`src/rtl/leb128_encoder.sv`:
```
// leb128_encoder
// ---------------------------------------------------------------------------
// Streams one 32- or 64-bit integer per transaction as a WebAssembly LEB128
// byte sequence (ULEB128 or SLEB128), one byte per clock.
//
// Parameter
//   USE_64B   : 1 = 32- and 64-bit operands; 0 = 32-bit only (in_is64 and
//               in_value[63:32] are ignored)
//
// Optional build macro
//   LEB128_ENC_PAD_EN : adds in_pad. When a value is accepted with in_pad=1
//               it is emitted in padded form, always 5 (i32) or 10 (i64) bytes.
//
// Ports
//   clk        clock, all logic on the rising edge
//   reset      synchronous, active-high
//   in_valid   value offered
//   in_ready   encoder idle and able to accept a value
//   in_value   operand; only [31:0] is used for i32
//   in_signed  1 = SLEB128, 0 = ULEB128
//   in_is64    1 = i64 operand, 0 = i32
//   in_pad     (LEB128_ENC_PAD_EN only) request the padded form
//   out_valid  out_byte is valid
//   out_ready  sink accepts the byte
//   out_byte   {continuation, payload[6:0]}
//   out_last   current byte is the last byte of the value
//   out_count  0-based index of the current byte within the value
//   busy       encoding in progress (inverse of in_ready)
// ---------------------------------------------------------------------------
module leb128_encoder #(
    parameter bit USE_64B = 1'b1
) (
    input  logic        clk,
    input  logic        reset,
    input  logic        in_valid,
    output logic        in_ready,
    input  logic [63:0] in_value,
    input  logic        in_signed,
    input  logic        in_is64,
`ifdef LEB128_ENC_PAD_EN
    input  logic        in_pad,
`endif
    output logic        out_valid,
    input  logic        out_ready,
    output logic [7:0]  out_byte,
    output logic        out_last,
    output logic [3:0]  out_count,
    output logic        busy
);

    typedef enum logic {
        ST_IDLE = 1'b0,
        ST_EMIT = 1'b1
    } state_t;

    state_t      state_q, state_d;
    logic [63:0] work_q, work_d;
    logic        signed_q, signed_d;
    logic [3:0]  count_q, count_d;
`ifdef LEB128_ENC_PAD_EN
    logic        pad_q, pad_d;
    logic        is64_q, is64_d;
    logic [3:0]  last_idx;
`endif

    logic        accept_is64;
    logic [63:0] accept_value;
    logic        upper_zero;
    logic        upper_ones;
    logic        natural_term;
    logic        term;
    logic [63:0] work_shifted;

    // Operand width/extension resolved at accept so the emit path only ever
    // sees a 64-bit register; i32 values are sign- or zero-extended so the
    // same termination test works for both widths.
    always_comb begin
        accept_is64 = USE_64B && in_is64;
        if (accept_is64) begin
            accept_value = in_value;
        end else if (in_signed) begin
            accept_value = {{32{in_value[31]}}, in_value[31:0]};
        end else begin
            accept_value = {32'h0, in_value[31:0]};
        end
    end

    // Termination looks at what would remain after this byte: nothing left
    // (unsigned), or only sign bits that agree with payload bit 6 (signed).
    always_comb begin
        upper_zero   = ~|work_q[63:7];
        upper_ones   = &work_q[63:7];
        natural_term = signed_q ? ((upper_zero && !work_q[6]) || (upper_ones && work_q[6]))
                                : upper_zero;
`ifdef LEB128_ENC_PAD_EN
        last_idx = is64_q ? 4'd9 : 4'd4;
        // Padded form: always run to the maximum length. By that index the
        // natural test is guaranteed true, so the stream stays well formed.
        term     = pad_q ? (count_q == last_idx) : natural_term;
`else
        term     = natural_term;
`endif
        work_shifted = signed_q ? {{7{work_q[63]}}, work_q[63:7]}
                                : {7'h00, work_q[63:7]};
    end

    always_comb begin
        state_d  = state_q;
        work_d   = work_q;
        signed_d = signed_q;
        count_d  = count_q;
`ifdef LEB128_ENC_PAD_EN
        pad_d    = pad_q;
        is64_d   = is64_q;
`endif
        case (state_q)
            ST_IDLE: begin
                if (in_valid) begin
                    work_d   = accept_value;
                    signed_d = in_signed;
                    count_d  = 4'd0;
`ifdef LEB128_ENC_PAD_EN
                    pad_d    = in_pad;
                    is64_d   = accept_is64;
`endif
                    state_d  = ST_EMIT;
                end
            end
            ST_EMIT: begin
                if (out_ready) begin
                    if (term) begin
                        state_d = ST_IDLE;
                        count_d = 4'd0;
                    end else begin
                        work_d  = work_shifted;
                        count_d = count_q + 4'd1;
                    end
                end
            end
            default: begin
                state_d = ST_IDLE;
            end
        endcase
    end

    always_ff @(posedge clk) begin
        if (reset) begin
            state_q  <= ST_IDLE;
            work_q   <= 64'h0;
            signed_q <= 1'b0;
            count_q  <= 4'd0;
`ifdef LEB128_ENC_PAD_EN
            pad_q    <= 1'b0;
            is64_q   <= 1'b0;
`endif
        end else begin
            state_q  <= state_d;
            work_q   <= work_d;
            signed_q <= signed_d;
            count_q  <= count_d;
`ifdef LEB128_ENC_PAD_EN
            pad_q    <= pad_d;
            is64_q   <= is64_d;
`endif
        end
    end

    // Outputs decode registered state only; while stalled nothing they depend
    // on changes, so the byte is held stable for the sink.
    always_comb begin
        in_ready  = (state_q == ST_IDLE);
        busy      = (state_q == ST_EMIT);
        out_valid = (state_q == ST_EMIT);
        out_byte  = (state_q == ST_EMIT) ? {!term, work_q[6:0]} : 8'h00;
        out_last  = (state_q == ST_EMIT) && term;
        out_count = count_q;
    end

endmodule

```
`config.mk`:
```
export PLATFORM = asap7
export DESIGN_NAME = leb128_encoder
export DESIGN_NICKNAME = d
export VERILOG_FILES = /design/src/rtl/leb128_encoder.sv
export SDC_FILE = /design/constraint.sdc
export NUM_CORES = 1
export LEC_CHECK = 0
export BUFFER_PORTS_ARGS = -buffer_cell BUFx2_ASAP7_75t_R
export CELL_PAD_IN_SITES_DETAIL_PLACEMENT = 0
export CELL_PAD_IN_SITES_GLOBAL_PLACEMENT = 1
export CORE_UTILIZATION = 38
export CORNER = BC
export DETAILED_ROUTE_END_ITERATION = 8
export PLACE_DENSITY = 0.69
export SLEW_MARGIN = 5
export SYNTH_ARGS = -nofsm -noshare
export SYNTH_HDL_FRONTEND = slang
export SYNTH_SLANG_ARGS = --single-unit
```
`constraint.sdc`:
```
# times in ps, capacitances in fF
create_clock -name clk -period 640 [get_ports clk]
set_input_delay 0 -clock clk [delete_from_list [all_inputs] [get_ports clk]]
set_output_delay 0 -clock clk [all_outputs]
set_load 1 [all_outputs]
```
`asap7_excerpts/config.mk`:
```
# From asap7/config.mk (excerpt)
# The design's config.mk overrides what is set with ?=.
export DONT_USE_CELLS          = *x1p*_ASAP7* *xp*_ASAP7*
export DONT_USE_CELLS          += SDF* ICG*
export IO_PLACER_H             ?= M4
export IO_PLACER_V             ?= M5
export MIN_ROUTING_LAYER       ?= M2
export MIN_CLK_ROUTING_LAYER   ?= M4
export MAX_ROUTING_LAYER       ?= M7
```
`asap7_excerpts/tech.lef`:
```
# From asap7/lef/asap7_tech_1x_201209.lef (excerpt)
LAYER M1
  TYPE ROUTING ;
  DIRECTION VERTICAL ;
  PITCH 0.036 ;
  WIDTH 0.018 ;
END M1
LAYER M2
  TYPE ROUTING ;
  DIRECTION HORIZONTAL ;
  WIDTH 0.018 ;
  PITCH 0.045 0.036 ;
END M2
LAYER M3
  TYPE ROUTING ;
  DIRECTION VERTICAL ;
  PITCH 0.036 ;
  WIDTH 0.018 ;
END M3
LAYER M4
  TYPE ROUTING ;
  DIRECTION HORIZONTAL ;
  PITCH 0.048 ;
  WIDTH 0.024 ;
END M4
LAYER M5
  TYPE ROUTING ;
  DIRECTION VERTICAL ;
  PITCH 0.048 ;
  WIDTH 0.024 ;
END M5
LAYER M6
  TYPE ROUTING ;
  DIRECTION HORIZONTAL ;
  PITCH 0.064 ;
  WIDTH 0.032 ;
END M6
LAYER M7
  TYPE ROUTING ;
  DIRECTION VERTICAL ;
  PITCH 0.064 ;
  WIDTH 0.032 ;
  TYPE ROUTING ;
  DIRECTION VERTICAL ;
END M7
# From asap7/lef/asap7sc7p5t_28_R_1x_220121a.lef (excerpt)
SITE asap7sc7p5t
  CLASS CORE ;
  SIZE 0.054 BY 0.270 ;
END asap7sc7p5t
```
`asap7_excerpts/setRC.tcl`:
```
# From asap7/setRC.tcl (excerpt)
# Resistance in kohm and capacitance in fF, per um of wire. Final timing uses extracted values instead.
set_layer_rc -layer M2 -resistance 4.62311E-02 -capacitance 1.84542E-01
set_layer_rc -layer M3 -resistance 3.63251E-02 -capacitance 1.53955E-01
set_layer_rc -layer M4 -resistance 2.03083E-02 -capacitance 1.89434E-01
set_layer_rc -layer M5 -resistance 1.93005E-02 -capacitance 1.71593E-01
set_layer_rc -layer M6 -resistance 1.18619E-02 -capacitance 1.76146E-01
set_layer_rc -layer M7 -resistance 1.25311E-02 -capacitance 1.47030E-01
set_wire_rc -signal -resistance 3.23151E-02 -capacitance 1.73323E-01
set_wire_rc -clock -resistance 5.13971E-02 -capacitance 1.44549E-01
```
`asap7_excerpts/cells.lib`:
```
/* An excerpt, not the whole library; the values are those that the flow read. Cells: for some kinds
   of gate, the type with the most total area after synthesis of run 1. It also covers part of the
   worst setup path after synthesis of run 1. Delay tables are given for some arcs of that path, cut
   to the rows and columns near its slews and loads. Where several tables fit an arc's edges, the
   slowest sets its delay; tables that set no delay on this path are left out. Further tables are
   examples, with their first few index points only. Units and nominal conditions, the same in each
   file, are given once. Other cells, attributes and tables are omitted. */
/* asap7/lib/NLDM/asap7sc7p5t_AO_RVT_FF_nldm_211120.lib.gz */
library (asap7sc7p5t_AO_RVT_FF_nldm_211120) {
  delay_model : table_lookup;
  capacitive_load_unit (1,ff);
  leakage_power_unit : "1pW";
  time_unit : "1ps";
  voltage_unit : "1V";
  nom_temperature : 0;
  nom_voltage : 0.77;
  operating_conditions (PVT_0P77V_0C) {
    process : 1;
    temperature : 0;
    voltage : 0.77;
  }
  lu_table_template (delay_template_7x7_x1) {
    variable_1 : input_net_transition;
    variable_2 : total_output_net_capacitance;
  }
  power_lut_template (power_template_7x7_x1) {
    variable_1 : input_transition_time;
    variable_2 : total_output_net_capacitance;
  }
  cell (AO21x1_ASAP7_75t_R) {
    area : 0.08748;
    leakage_power () {
      value : 82.0151;
    }
    pin (Y) {
      direction : output;
      function : "(A1 * A2) + (B)";
      internal_power () {
        related_pin : "B";
        when : "(!A1 * !A2)";
        rise_power (power_template_7x7_x1) {
          index_1 ("5, 10");
          index_2 ("0.72, 1.44");
          values ( \
            "0.124563, 0.130423", \
            "0.118582, 0.123404" \
          );
        }
      }
    }
    pin (A1) {
      direction : input;
      capacitance : 0.620008;
    }
    pin (A2) {
      direction : input;
      capacitance : 0.634173;
    }
    pin (B) {
      direction : input;
      capacitance : 0.634463;
    }
  }
  cell (AO221x2_ASAP7_75t_R) {
    area : 0.16038;
    pin (Y) {
      direction : output;
      function : "(A1 * A2) + (B1 * B2) + (C)";
      timing () {
        related_pin : "C";
        timing_sense : positive_unate;
        timing_type : combinational;
        when : "(A1 * !A2 * !B1 * !B2)";
        cell_rise (delay_template_7x7_x1) {
          index_1 ("10, 20");
          index_2 ("1.44, 2.88");
          values ( \
            "17.3737, 19.8283", \
            "20.392, 22.8311" \
          );
        }
      }
    }
    pin (A1) {
      direction : input;
      capacitance : 0.523944;
    }
    pin (A2) {
      direction : input;
      capacitance : 0.489429;
    }
    pin (B1) {
      direction : input;
      capacitance : 0.570629;
    }
    pin (B2) {
      direction : input;
      capacitance : 0.537131;
    }
    pin (C) {
      direction : input;
      capacitance : 0.533998;
    }
  }
}
/* asap7/lib/NLDM/asap7sc7p5t_INVBUF_RVT_FF_nldm_220122.lib.gz */
library (asap7sc7p5t_INVBUF_RVT_FF_nldm_211120) {
  lu_table_template (delay_template_7x7_x1) {
    variable_1 : input_net_transition;
    variable_2 : total_output_net_capacitance;
  }
  cell (BUFx4f_ASAP7_75t_R) {
    area : 0.11664;
    pin (Y) {
      direction : output;
      function : "A";
      timing () {
        related_pin : "A";
        timing_sense : positive_unate;
        timing_type : combinational;
        cell_rise (delay_template_7x7_x1) {
          index_1 ("5, 10, 20");
          index_2 ("2.88, 5.76");
          values ( \
            "12.3425, 14.6753", \
            "13.8758, 16.171", \
            "16.5135, 18.815" \
          );
        }
      }
    }
    pin (A) {
      direction : input;
      capacitance : 1.08995;
    }
  }
}
/* asap7/lib/NLDM/asap7sc7p5t_OA_RVT_FF_nldm_211120.lib.gz */
library (asap7sc7p5t_OA_RVT_FF_nldm_211120) {
  lu_table_template (delay_template_7x7_x1) {
    variable_1 : input_net_transition;
    variable_2 : total_output_net_capacitance;
  }
  cell (OA21x2_ASAP7_75t_R) {
    area : 0.10206;
    pin (Y) {
      direction : output;
      function : "(A1 * B) + (A2 * B)";
      timing () {
        related_pin : "A1";
        timing_sense : positive_unate;
        timing_type : combinational;
        cell_fall (delay_template_7x7_x1) {
          index_1 ("5, 10");
          index_2 ("2.88, 5.76, 11.52");
          values ( \
            "19.4744, 23.5925, 30.8285", \
            "20.5361, 24.6566, 31.9028" \
          );
        }
      }
    }
    pin (A1) {
      direction : input;
      capacitance : 0.618357;
    }
    pin (A2) {
      direction : input;
      capacitance : 0.64849;
    }
    pin (B) {
      direction : input;
      capacitance : 0.636321;
    }
  }
}
/* asap7/lib/NLDM/asap7sc7p5t_SIMPLE_RVT_FF_nldm_211120.lib.gz */
library (asap7sc7p5t_SIMPLE_RVT_FF_nldm_250407) {
  lu_table_template (delay_template_7x7) {
    variable_1 : input_net_transition;
    variable_2 : total_output_net_capacitance;
  }
  cell (AND3x1_ASAP7_75t_R) {
    area : 0.08748;
    cell_leakage_power : 64.4823;
    leakage_power () {
      value : 64.4823;
    }
    pin (Y) {
      direction : output;
      function : "(A * B * C)";
    }
    pin (A) {
      direction : input;
      capacitance : 0.653322;
    }
    pin (B) {
      direction : input;
      capacitance : 0.612447;
    }
    pin (C) {
      direction : input;
      capacitance : 0.645417;
    }
  }
  cell (NOR2x2_ASAP7_75t_R) {
    area : 0.1458;
    pin (Y) {
      direction : output;
      function : "(!A * !B)";
      timing () {
        related_pin : "A";
        timing_sense : negative_unate;
        timing_type : combinational;
        cell_rise (delay_template_7x7) {
          index_1 ("10, 20, 40");
          index_2 ("1.44, 2.88");
          values ( \
            "8.0315, 10.0268", \
            "9.58337, 11.9701", \
            "11.6661, 14.6001" \
          );
        }
      }
    }
    pin (A) {
      direction : input;
      capacitance : 2.10831;
    }
    pin (B) {
      direction : input;
      capacitance : 2.22658;
    }
  }
  cell (OR4x1_ASAP7_75t_R) {
    area : 0.10206;
    pin (Y) {
      direction : output;
      function : "(A) + (B) + (C) + (D)";
      timing () {
        related_pin : "D";
        timing_sense : positive_unate;
        timing_type : combinational;
        cell_fall (delay_template_7x7) {
          index_1 ("10, 20, 40");
          index_2 ("0.72, 1.44, 2.88");
          values ( \
            "26.2724, 29.148, 33.85", \
            "27.7786, 30.6621, 35.3639", \
            "30.1552, 33.0999, 37.8695" \
          );
        }
      }
    }
    pin (A) {
      direction : input;
      capacitance : 0.65693;
    }
    pin (B) {
      direction : input;
      capacitance : 0.613645;
    }
    pin (C) {
      direction : input;
      capacitance : 0.612334;
    }
    pin (D) {
      direction : input;
      capacitance : 0.630443;
    }
  }
}
/* asap7/lib/NLDM/asap7sc7p5t_SEQ_RVT_FF_nldm_220123.lib */
library (asap7sc7p5t_SEQ_RVT_FF_nldm_220123) {
  power_lut_template (passive_power_template_7x1) {
    variable_1 : input_transition_time;
  }
  cell (DFFHQNx1_ASAP7_75t_R) {
    area : 0.2916;
    leakage_power () {
      value : 150.698;
    }
    pin (QN) {
      direction : output;
      function : "IQN";
    }
    pin (CLK) {
      direction : input;
      capacitance : 0.52201;
      internal_power () {
        when : "(!D * !QN)";
        fall_power (passive_power_template_7x1) {
          index_1 ("5, 10");
          values ( \
            "0.729938, 0.724046" \
          );
        }
      }
    }
    pin (D) {
      direction : input;
      capacitance : 0.62135;
    }
    ff (IQN,IQNN) {
      clocked_on : "CLK";
      next_state : "!D";
    }
  }
}
```
# The excerpt's cells in the synthesized netlist of run 1
# cell_type n area_um2
set synth_cell_usage {}
lappend synth_cell_usage {DFFHQNx1 70 20.412}
lappend synth_cell_usage {AO21x1 98 8.573}
lappend synth_cell_usage {AND3x1 75 6.561}
lappend synth_cell_usage {AO221x2 40 6.415}
lappend synth_cell_usage {OR4x1 11 1.123}
lappend synth_cell_usage {BUFx4f 4 0.467}
lappend synth_cell_usage {OA21x2 3 0.306}
lappend synth_cell_usage {NOR2x2 1 0.146}
lappend synth_cell_usage {{other types (19)} 335 29.247}
lappend synth_cell_usage {{all cells} 637 73.250}

# Cell delays on the worst setup path before layout of run 1
# Ideal clock, no wire load.
dict set report synth_launch {
  path_kind {register to register}
  launch_clock_arrival_ps 0.0
}
# cell_type arc edge_in_out input_slew_ps fanout load_cap_fF arc_delay_ps
set synth_arcs {}
lappend synth_arcs {DFFHQNx1 {CLK -> QN} {rise -> fall} 0.0 5 4.08 43.7}
lappend synth_arcs {OR4x1 {D -> Y} {fall -> fall} 30.3 1 0.56 28.4}
lappend synth_arcs {OR5x1 {E -> Y} {fall -> fall} 9.4 1 0.63 31.9}
lappend synth_arcs {OR4x1 {D -> Y} {fall -> fall} 10.9 1 0.62 26.0}
lappend synth_arcs {OA21x2 {A1 -> Y} {fall -> fall} 9.4 7 6.51 25.5}
lappend synth_arcs {NOR2x2 {A -> Y} {fall -> rise} 20.3 2 1.91 10.4}
lappend synth_arcs {BUFx6f {A -> Y} {rise -> rise} 12.0 10 8.28 16.2}
lappend synth_arcs {BUFx4f {A -> Y} {rise -> rise} 11.7 10 5.27 16.2}
lappend synth_arcs {AO221x2 {C -> Y} {rise -> rise} 11.1 1 0.62 16.3}
dict set report synth_capture {
  arrival_time_ps 214.6
  required_time_ps 624.7
  path_slack_ps 410.2
}

==> results of run 1 <==
-- cells by family after synthesis --
| group | share of synthesized area |
|---|---|
| XOR/XNOR | 0.00657 |
| AND/OR/NAND/NOR | 0.251 |
| flip-flops | 0.279 |
| buffers and inverters | 0.119 |
| AO/OA/AOI/OAI | 0.345 |
-- cell type report --
class | count | area, um2 | area share
sequential | 70 | 20.4 | 0.242
timing repair buffer | 155 | 11.4 | 0.134
clock inverter | 4 | 0.365 | 0.00431
clock buffer | 12 | 2.03 | 0.0240
inverter | 73 | 3.24 | 0.0383
multi-input combinational | 425 | 44.1 | 0.522
tap | 102 | 2.97 | 0.0352
-- through the flow --
stage	hold slack (ps)	cell area [um2]	setup WS (ps)
6_report	1.82	84.5	220
5_1_grt	0.209	84.5	213
3_3_place_gp	14.9	77.3	234
3_5_place_dp	15.0	77.3	231
4_1_cts	0.272	84.1	236
2_1_floorplan	-4.74	73.2	410
-- sequential cells by signal, summed over array words and instances (netlist names) --
register	count
busy	1
signed_q	1
out_count	4
work_q	64
-- how the worst min path moves through the flow --
stage | start | end | depth (start not counted)
floorplan | reset | work_q[63]$_SDFFE_PP0P_ | 1
global placement | reset | work_q[63]$_SDFFE_PP0P_ | 2
detailed placement | reset | work_q[63]$_SDFFE_PP0P_ | 2
CTS | in_value[4] | work_q[4]$_SDFFE_PP0P_ | 5
global route | in_value[8] | work_q[8]$_SDFFE_PP0P_ | 4
finish | in_value[4] | work_q[4]$_SDFFE_PP0P_ | 5
-- cell usage after synthesis, drive strengths merged --
| cell type | number |
|---|---|
| AND2 | 3 |
| XNOR2 | 3 |
| DFFHQN | 70 |
| OR2 | 2 |
| NOR2 | 25 |
| AND4 | 11 |
| BUF | 69 |
| INV | 73 |
| AO221 | 57 |
| OA211 | 54 |
| NAND2 | 54 |
| AOI211 | 1 |
| AO21 | 98 |
| OAI21 | 1 |
| AND3 | 75 |
| OA21 | 3 |
| AO33 | 6 |
| OR5 | 6 |
| OR3 | 9 |
| AND5 | 6 |
| OR4 | 11 |
-- metal layers --
metal | part of all wire | track usage | vias to the layer above | routed length, um
M1 | - | - | 2537 | -
M2 | 0.38 | 0.214 | 3542 | 737
M3 | 0.49 | 0.191 | 499 | 952
M4 | 0.11 | 0.0219 | 63 | 207
M5 | 0.032 | 0.0245 | 2 | 62
M6 | 0 | 0 | 2 | 0
M7 | 0.0010 | 0 | - | 2
-- worst reg2reg max path, stage delays in order, from the launching register on --
cell      delay (ps)
DFFHQNx1          53
OA211x2           31
AND5x1            19
AND4x1            14
NAND2x1            9
OA21x2            72
NOR2x2           146
AO221x2           74
-- power by group through the flow --
stage	clock network, mW	registers [mW]	logic, mW
floorplan	0	0.216	0.113
global placement	0	0.223	0.129
detailed placement	0	0.223	0.130
CTS	0.163	0.217	0.139
global route	0.167	0.219	0.146
finish	0.161	0.217	0.140
==> PnR_summary.wiki, run 1 <==
{| class="wikitable"
! Metric !! Value
|-
| Transition time at the pin with the least slew margin || 230 ps
|-
| Yosys cell types || 27
|-
| Number of placed instances, taps included || 759
|-
| Fin util || 0.444
|-
| Path class of the lowest-slack min-delay path || primary input to flop
|-
| Fill cell instance count of the final layout || 1012
|-
| Number of hold buffers added after CTS || 61
|-
| Vertical die dimension || 15.9 um
|-
| Kind of cell with the highest combined delay on the critical path || compound AO/OA/AOI/OAI gates
|-
| Post-layout net count || 804
|-
| Cell Int Power || 0.360 mW
|-
| Resize count post-CTS || 0
|-
| Final Hold Violating Endpoints || 0
|-
| CTS sink count || 70
|-
| Half-perimeter wire length after detailed placement || 1.20 mm
|-
| Top-area cell type share of the netlist area || 0.279
|-
| Post-Syn Nets || 707
|-
| Die width || 15.9 um
|-
| Final period util || 0.656
|-
| Clock Skew || 3.38 ps
|-
| Sum Neg Setup Slack || 0 ps
|-
| Number of antenna diodes || 0
|-
| Crit. Startpoint || work_q[6]$_SDFFE_PP0P_
|-
| Leading post-synthesis cells by cell area || DFFHQNx1 (28%), AO21x1 (12%), AND3x1 (9.0%)
|-
| Warning count from the yosys run || 1
|-
| CTS Buf Count || 9
|-
| Maxcap violations || 0
|-
| End of the worst register-to-register path || work_q[12]$_SDFFE_PP0P_
|-
| Number of buffers on the longest clock path || 2
|-
| Proportion of total power due to net switching || 0.305
|-
| TritonCTS clock tree || done
|-
| Post-synthesis area per instance || 0.115 um2
|-
| Per-cell routed wire length || 2.33 um
|-
| Switching power total || 0.158 mW
|-
| Gpl congestion || 0.544
|-
| Pin count of the biggest net entering global routing || 78
|-
| Number of design rule violations left after detail routing || 0
|-
| DRT antenna net count || 0
|-
| Clock-pin transition on the worst setup and hold timing paths || 20 ps
|-
| Part of the total power dissipated in sequential elements || 0.419
|-
| Floorplan die area || 252 um2
|-
| Instance count of the mapped netlist || 637
|-
| Core Rows || 51
|-
| First-iteration detailed-routing DRC count || 277
|-
| Setup repair after global routing missed its margin || false
|-
| GR Overflow Total || 0
|-
| Synth-to-layout area growth || 15.4%
|-
| Level count of the clock H-tree || 3
|-
| Count of buffering cells on the critical path with inverters included || 0
|-
| Share of total power in combinational logic || 0.270
|-
| Final routed wirelength across all metal layers || 1.96 mm
|-
| Fin crit period || 420 ps
|-
| Cell type contributing the most total cell area after synthesis || DFFHQNx1
|-
| Fraction of the yosys area taken by sequential cells || 0.279
|-
| Number of standard cells in the final layout excluding fillers || 841
|-
| CP endpoint kind || flop
|-
| Leading cell type in the layout, fill and taps excluded || BUFx2
|-
| Maximum vdd ir drop || 1.32 mV
|-
| Destination of the critical timing path || work_q[12]$_SDFFE_PP0P_
|-
| Req. time, crit path || 686 ps
|-
| Via count of the first global-routing pass || 6125
|-
| Max Slew Vio Count || 0
|-
| Slowest cell on the critical path || NOR2x2
|-
| Cells along the critical path || OA211x2 > AND5x1 > AND4x1 > NAND2x1 > OA21x2 > NOR2x2 > AO221x2
|-
| Register-to-register setup slack || 220 ps
|-
| Number of cells on the critical path || 7
|-
| Worst-case headroom to the max-slew limit || 0.282
|-
| Share of final-layout standard cells stronger than drive strength 1 || 0.387
|-
| Top-Level Pins || 86
|-
| Pre-Repair DR Iteration Count || 5
|-
| Maximum fanout along the worst path || 70
|-
| Root Driver || BUFx4
|-
| Clock latency of the later-clocked register in the worst-skew pair || 49 ps
|-
| Leakage power figure || 51.4 nW
|-
| Placeable core region || 190 um2
|-
| Setup violations, final || 0
|-
| Upper clock frequency limit || 2380 MHz
|-
| Post-CTS repair timing setup buffer count || 0
|-
| Result of the run || completed
|-
| Type of origin of the critical path || flop
|-
| Total power divided by cell area || 6140 mW/mm2
|-
| Vias/cell || 7.90
|-
| Arrival time worst endpoint || 466 ps
|-
| Number of cell instances on the worst register-to-register path || 7
|-
| Global-route wire length before repair || 3.01 mm
|-
| Clock network fraction of total power || 0.311
|-
| Worst setup path class || flop to flop
|-
| Design Power || 0.519 mW
|-
| Post-Syn Area || 73.3 um2
|-
| Initial Utilization || 0.385
|-
| Number of buffers added on ports || 85
|-
| Synthesis-stage register bit count || 70
|-
| GRT Overall Usage || 0.0932
|-
| Most used cells in the layout excluding fill and tap cells || BUFx2 (151), AO21x1 (98), AND3x1 (75), INVx1 (71), DFFHQNx1 (69)
|-
| Largest incremental delay on the critical path || 108 ps
|-
| FF-to-FF Start || work_q[6]$_SDFFE_PP0P_
|-
| Vias post-DR || 6645
|}
No activity file was read; power rests on OpenSTA's default activity.
==> inputs of run 2 (changes only) <==
- clock period: 640 -> 430 ps (I/O delays scaled with it)
==> PnR_summary.wiki, run 2 (synthesis results as in run 1) <==
{| class="wikitable"
! Metric !! Value
|-
| Final Hold Violating Endpoints || 0 (unchanged)
|-
| Top-Level Pins || 86 (unchanged)
|-
| Transition time at the pin with the least slew margin || 151 ps (-78.8 ps)
|-
| CTS Buf Count || 9 (unchanged)
|-
| Number of buffers added on ports || 85 (unchanged)
|-
| GR Overflow Total || 0 (unchanged)
|-
| Final routed wirelength across all metal layers || 1.97 mm (+0.15%)
|-
| Global-route wire length before repair || 3.04 mm (+0.90%)
|-
| Cell Int Power || 0.471 mW (+31%)
|-
| GRT Overall Usage || 0.0944 (+0.00126)
|-
| Setup repair after global routing missed its margin || false
|-
| Cells along the critical path || NAND2x1 > OA21x2 > NOR2x1 > BUFx3 > OA211x2 > AO221x2
|-
| Type of origin of the critical path || flop
|-
| Die width || 15.9 um (unchanged)
|-
| M2 WL || 748 um (+1.5%)
|-
| Per-cell routed wire length || 2.35 um (+0.75%)
|-
| Hold Crit Start || in_value[20]
|-
| Share of final-layout standard cells stronger than drive strength 1 || 0.383 (-0.00418)
|-
| Clock latency of the later-clocked register in the worst-skew pair || 47 ps (-2 ps)
|-
| Pin count of the biggest net entering global routing || 61 (-22%)
|-
| Flip-flop count of the largest register, all copies and words added || 64 (unchanged)
|-
| Part of the total power dissipated in sequential elements || 0.465 (+0.046)
|-
| Number of buffers on the longest clock path || 2 (unchanged)
|-
| Maximum fanout along the worst path || 35 (-50%)
|-
| Number of design rule violations left after detail routing || 0 (unchanged)
|-
| Proportion of total power due to net switching || 0.321 (+0.0157)
|-
| Worst hold slack || 1.51 ps (-0.313 ps)
|-
| Core Rows || 51 (unchanged)
|-
| Routed wl M3 || 970 um (+1.9%)
|-
| Req. time, crit path || 476 ps (-211 ps)
|-
| Number of antenna diodes || 0 (unchanged)
|-
| Via count of the first global-routing pass || 6296 (+2.8%)
|-
| Pre-Repair DR Iteration Count || 4 (-1)
|-
| Leakage power figure || 50.4 nW (-1.8%)
|-
| Initial Utilization || 0.385 (unchanged)
|-
| Half-perimeter wire length after detailed placement || 1.25 mm (+4.2%)
|-
| TritonCTS clock tree || done
|-
| Path class of the lowest-slack min-delay path || primary input to flop
|-
| CTS sink count || 70 (unchanged)
|-
| Maximum vdd ir drop || 1.61 mV (+22%)
|-
| Worst-case headroom to the max-slew limit || 0.528 (+0.246)
|-
| Worst setup path class || flop to flop
|-
| Max Slew Vio Count || 0 (unchanged)
|-
| Upper clock frequency limit || 2760 MHz (+16%)
|-
| Design Power || 0.694 mW (+34%)
|-
| Post-layout net count || 799 (-0.62%)
|-
| Vias/cell || 7.85 (-0.66%)
|-
| Maxcap violations || 0 (unchanged)
|-
| Synth-to-layout area growth || 13.9%
|-
| Final period util || 0.841 (+0.185)
|-
| Largest incremental delay on the critical path || 69 ps (-38 ps)
|-
| Vias post-DR || 6562 (-1.2%)
|-
| Most used cells in the layout excluding fill and tap cells || BUFx2 (143), AO21x1 (98), AND3x1 (75), INVx1 (71), DFFHQNx1 (69)
|-
| CP endpoint kind || flop
|-
| Most flop-heavy register || work_q
|-
| First-iteration detailed-routing DRC count || 308 (+11%)
|-
| Fill cell instance count of the final layout || 1043 (+3.1%)
|-
| Placeable core region || 190 um2 (unchanged)
|-
| Clock network fraction of total power || 0.236 (-0.075)
|-
| Clock-pin transition on the worst setup and hold timing paths || 18 ps (-2 ps)
|-
| Fin crit period || 362 ps (-58.0 ps)
|-
| Setup violations, final || 0 (unchanged)
|-
| Result of the run || completed
|-
| Arrival time worst endpoint || 407 ps (-59 ps)
|-
| Clock Skew || 2.97 ps (-0.416 ps)
|-
| Crit. Startpoint || busy$_SDFF_PP0_
|-
| Floorplan die area || 252 um2 (unchanged)
|-
| Vertical die dimension || 15.9 um (unchanged)
|-
| Level count of the clock H-tree || 3 (unchanged)
|-
| Total power divided by cell area || 8320 mW/mm2 (+35%)
|-
| Count of buffering cells on the critical path with inverters included || 1 (+1)
|-
| Gpl congestion || 0.550 (+1.1%)
|-
| Switching power total || 0.223 mW (+41%)
|-
| DRT antenna net count || 0 (unchanged)
|-
| Kind of cell with the highest combined delay on the critical path || compound AO/OA/AOI/OAI gates
|-
| Slowest cell on the critical path || NOR2x1
|-
| Routed wl M4 || 180 um (-13%)
|-
| Sum Neg Setup Slack || 0 ps (unchanged)
|-
| FF-to-FF Start || busy$_SDFF_PP0_
|-
| Root Driver || BUFx4
|-
| Leading cell type in the layout, fill and taps excluded || BUFx2
|-
| Share of total power in combinational logic || 0.298 (+0.028)
|}
==> run 2: changes by cell type in the layout (fill, tap and decap cells not counted) <==
cell	change
BUFx24	-2
BUFx4f	+2
BUFx3	+4
INVx3	+1
INVx5	-1
BUFx12	-1
INVx6	-1
BUFx6f	+1
BUFx2	-8
==> run 2: metal layers <==
metal | up-vias | share of wire | track usage
M1 | 2527 | - | -
M3 | 461 | 0.49 | 0.200
M7 | - | 0 | 0
M5 | 0 | 0.033 | 0.0267
M2 | 3507 | 0.38 | 0.210
M4 | 67 | 0.092 | 0.0192
M6 | 0 | 0 | 0
==> run 2: metrics by stage <==
| stage | worst slack (ps) | area [um2] | instances | utilization |
|---|---|---|---|---|
| floorplan | 200 | 73.2 | 637 | - |
| global placement | 82.1 | 77.8 | 764 | 0.409 |
| detailed placement | 79.1 | 77.8 | 764 | 0.409 |
| CTS | 84.2 | 83.4 | 836 | 0.438 |
| global route | 68.6 | 83.4 | 836 | 0.438 |
| finish | 68.2 | 83.4 | 836 | 0.438 |
==> run 2: cell type report <==
class                           count  area, um2  area share
Clock inverter                      3      0.219     0.00262
Multi-Input combinational cell    425       44.1       0.529
Tap cell                          102       2.97      0.0357
Timing Repair Buffer              150       11.1       0.133
Inverter                           73       3.24      0.0388
Sequential cell                    70       20.4       0.245
Clock buffer                       13       1.30      0.0156
==> run 2: timing repair <==
action,4_1_cts,5_1_grt
setup buffers,0,0
endpoints found under the setup margin,0,0
gates resized for setup,0,0
hold buffers,56,0
endpoints found under the hold margin,41,0
==> run 2: power by group through the flow <==
stage	Combinational, mW	Clock, mW	Sequential, mW
after floorplan	0.168	0	0.321
after global placement	0.192	0	0.331
after detailed placement	0.194	0	0.331
after CTS	0.206	0.166	0.323
after global routing	0.216	0.173	0.325
final	0.207	0.164	0.323
==> run 2: tightest hold or removal path: cells and delay by family <==
kind	cells	cell delay (ps)
AO/OA/AOI/OAI	2	37
buffers and inverters	2	24
==> run 2: worst paths after layout <==
check                            endpoint  slack, ps  cells past startpoint
setup / recovery  work_q[13]$_SDFFE_PP0P_         68                      6
hold / removal    work_q[20]$_SDFFE_PP0P_          2                      4
setup reg to reg  work_q[13]$_SDFFE_PP0P_         68                      6
hold reg to reg    work_q[5]$_SDFFE_PP0P_         56                      2
==> inputs of run 3 (changes only) <==
- ABC_AREA: not set -> 1
- PLACE_DENSITY: 0.69 -> 0.7
- clock period: 430 -> 310 ps (I/O delays scaled with it)
==> PnR_summary.wiki, run 3 <==
{| class="wikitable"
! Metric !! Value
|-
| Total power divided by cell area || 10900 mW/mm2 (+31%)
|-
| Number of antenna diodes || 0 (unchanged)
|-
| Design Power || 1.11 mW (+60%)
|-
| Post-Syn Area || 86.5 um2 (+18%)
|-
| Synth-to-layout area growth || 17.5%
|-
| DRT antenna net count || 0 (unchanged)
|-
| Dominant cell by count in the synthesized netlist || NOR2x1
|-
| Fraction of the yosys area taken by sequential cells || 0.236 (-0.0427)
|-
| Sum Neg Setup Slack || 0 ps (unchanged)
|-
| Transition time at the pin with the least slew margin || 168 ps (+16.9 ps)
|-
| Initial Utilization || 0.388 (+0.00323)
|-
| Final period util || 0.901
|-
| Maximum fanout along the worst path || 61 (+74%)
|-
| Top-Level Pins || 86 (unchanged)
|-
| Half-perimeter wire length after detailed placement || 1.30 mm (+3.7%)
|-
| Pin count of the biggest net entering global routing || 65 (+6.6%)
|-
| Type of origin of the critical path || flop
|-
| Number of design rule violations left after detail routing || 0 (unchanged)
|-
| Gpl congestion || 0.524 (-4.6%)
|-
| Post-CTS repair timing setup buffer count || 0 (unchanged)
|-
| Most instantiated cells after synthesis || NOR2x1 (100), INVx1 (91), NAND2x1 (78), DFFHQNx1 (70), AOI21x1 (69)
|-
| First-iteration detailed-routing DRC count || 80 (-74%)
|-
| Root Driver || BUFx4
|-
| Floorplan die area || 292 um2 (+16%)
|-
| Most used routing layer in global routing || M2
|-
| TritonCTS clock tree || done
|-
| Maxcap violations || 0 (unchanged)
|-
| CTS Buf Count || 9 (unchanged)
|-
| Setup repair after global routing missed its margin || false
|-
| Leading cell type in the layout, fill and taps excluded || BUFx2
|-
| Upper clock frequency limit || 3580 MHz
|-
| Hold Crit Depth || 5 (+1)
|-
| CTS sink count || 70 (unchanged)
|-
| Vias post-DR || 6383 (-2.7%)
|-
| GRT Overall Usage || 0.0807 (-0.0137)
|-
| Most used cells in the layout excluding fill and tap cells || BUFx2 (205), NOR2x1 (99), INVx1 (90), NAND2x1 (78)
|-
| Number of buffers added on ports || 85 (unchanged)
|-
| Cell type contributing the most total cell area after synthesis || DFFHQNx1
|-
| Largest incremental delay on the critical path || 69 ps (about the same)
|-
| Number of buffers on the longest clock path || 2 (unchanged)
|-
| Cells along the critical path || BUFx6f > AOI21x1 > BUFx6f > BUFx2
|-
| Level count of the clock H-tree || 3 (unchanged)
|-
| Most flop-heavy register || work_q
|-
| Instance count of the mapped netlist || 702 (+10%)
|-
| Critical path's most frequent cell || BUFx6f
|-
| Via count of the first global-routing pass || 6291 (-0.079%)
|-
| Share of final-layout standard cells stronger than drive strength 1 || 0.315 (-0.0676)
|-
| Die width || 17.1 um (+7.6%)
|-
| GR Overflow Total || 0 (unchanged)
|-
| Slowest cell on the critical path || DFFHQNx2
|-
| Post-synth top flop || DFFHQNx1
|-
| Warning count from the yosys run || 1 (unchanged)
|-
| Leading post-synthesis cells by cell area || DFFHQNx1 (24%), NAND3x1 (11%), NOR2x1 (10%)
|-
| Post-Syn Nets || 772 (+9.2%)
|-
| Max Slew Vio Count || 0 (unchanged)
|-
| Per-cell routed wire length || 1.88 um (-20%)
|-
| Setup violations, final || 0 (unchanged)
|-
| Post-layout net count || 947 (+19%)
|-
| Clock latency of the later-clocked register in the worst-skew pair || 48 ps (about the same)
|-
| M2 WL || 757 um (+1.2%)
|-
| Final routed wirelength across all metal layers || 1.86 mm (-5.2%)
|-
| M3 track demand over resource || 0.166 (-0.0348)
|-
| Fin crit period || 279 ps
|-
| Global-route wire length before repair || 3.01 mm (-0.99%)
|-
| Result of the run || completed
|-
| Area post-placement || 90.8 um2 (+17%)
|-
| Number of cells on the critical path || 4 (-2)
|-
| Vias/cell || 6.43 (-18%)
|-
| M4 track demand over resource || 0.0187 (-0.000477)
|-
| Leakage power figure || 56.9 nW (+13%)
|-
| Arrival time worst endpoint || 279 ps (-128 ps)
|-
| Clock-pin transition on the worst setup and hold timing paths || 18 ps (about the same)
|-
| Kind of cell with the highest combined delay on the critical path || buffers and inverters
|-
| Count of buffering cells on the critical path with inverters included || 3 (+2)
|-
| Yosys cell types || 25 (-7.4%)
|-
| Worst setup path class || flop to output port
|-
| Post-synthesis area per instance || 0.123 um2 (+7.2%)
|-
| Top-area cell type share of the netlist area || 0.236 (-0.0427)
|-
| Vertical die dimension || 17.1 um (+7.6%)
|-
| M2 demand-to-capacity share in global routing || 0.186 (-0.0244)
|-
| Pre-Repair DR Iteration Count || 4 (unchanged)
|-
| Req. time, crit path || 310 ps (-166 ps)
|-
| CP endpoint kind || output port
|-
| Clock Skew || 3.13 ps (+0.160 ps)
|-
| Final Hold Violating Endpoints || 0 (unchanged)
|-
| Synthesis-stage register bit count || 70 (unchanged)
|-
| Final instance area || 102 um2 (+22%)
|-
| Path class of the lowest-slack min-delay path || primary input to flop
|-
| Ys async rst share || 0 (unchanged)
|-
| Routed wl M4 || 139 um (-23%)
|-
| Flip-flop count of the largest register, all copies and words added || 64 (unchanged)
|-
| Maximum vdd ir drop || 3.00 mV (+86%)
|-
| Worst-case headroom to the max-slew limit || 0.475 (-0.0529)
|-
| Number of cell instances on the worst register-to-register path || 12 (+6)
|-
| Routed wl M3 || 920 um (-5.2%)
|-
| Core Rows || 55 (+7.8%)
|-
| Placeable core region || 223 um2 (+17%)
|}
[run 3: changes by cell type in the layout (fill, tap and decap cells not counted), sizes merged, moves of 33 or more]
| cell | previous run | this run |
|---|---|---|
| NOR2 | 25 | 108 |
| AND3 | 75 | 3 |
| BUF | 163 | 234 |
| AOI21 | 0 | 69 |
| NAND3 | 0 | 65 |
| OAI21 | 1 | 66 |
| AO221 | 57 | 0 |
| AO21 | 98 | 42 |
| OA211 | 54 | 0 |
| NAND2 | 54 | 87 |
[run 3: cell type report]
class	count	area (um2)
fill	1198	121
multi-input combinational	485	55.2
sequential	70	20.4
timing repair buffer	218	16.4
inverter	93	4.13
tap	110	3.21
clock buffer	16	2.25
[run 3: where the power goes]
group | switching, mW | internal (mW) | total (mW)
clock network | 0.132 | 0.182 | 0.314
registers | 0.0452 | 0.380 | 0.425
logic | 0.213 | 0.157 | 0.370
total | 0.390 | 0.719 | 1.11
[run 3: path summary, 6_finish.rpt]
check	from	to	slack (ps)
worst min-delay path	in_value[12]	work_q[12]$_SDFFE_PP0P_	2
worst max-delay path	busy$_SDFF_PP0_	out_last	31
worst min register to register	work_q[4]$_SDFFE_PP0P_	work_q[4]$_SDFFE_PP0P_	46
worst max register to register	work_q[52]$_SDFFE_PP0P_	work_q[28]$_SDFFE_PP0P_	54
[run 3: through the flow]
step / hold slack, ps / setup WS, ps / instances / util
after global routing: 0.397 / 24.6 / 992 / 0.456
after floorplan: 13.4 / 99.0 / 702 / -
after detailed placement: 26.9 / 67.9 / 857 / 0.407
final: 1.94 / 30.7 / 992 / 0.456
after global placement: 26.5 / 71.8 / 857 / 0.407
after CTS: 0.646 / 38.2 / 991 / 0.456
[run 3: kinds of logic after synthesis]
family / synth area share
and+or+nand+nor: 0.355
buffers and inverters: 0.126
AOI/OAI and AO/OA: 0.279
xor gates and xnor gates: 0.00371
DFF: 0.236
[run 3: timing repair]
action                                  in CTS  in global routing
endpoints found under the setup margin       0                  0
resized for setup                            0                  0
hold buffers                               118                  1
hold endpoints to repair                    60                  1
[run 3: per-layer routing]
metal / share of wire / up-vias
M1: - / 2617
M4: 0.075 / 56
M7: 0 / -
M5: 0.025 / 0
M6: 0 / 0
M3: 0.49 / 283
M2: 0.41 / 3427
[run 3: worst reg2reg max path, delay by kind of cell (launching register included)]
family / cells / stage delay (ps)
compound gates: 2 / 24
simple gates: 7 / 96
flops: 1 / 62
buf+inv: 3 / 66
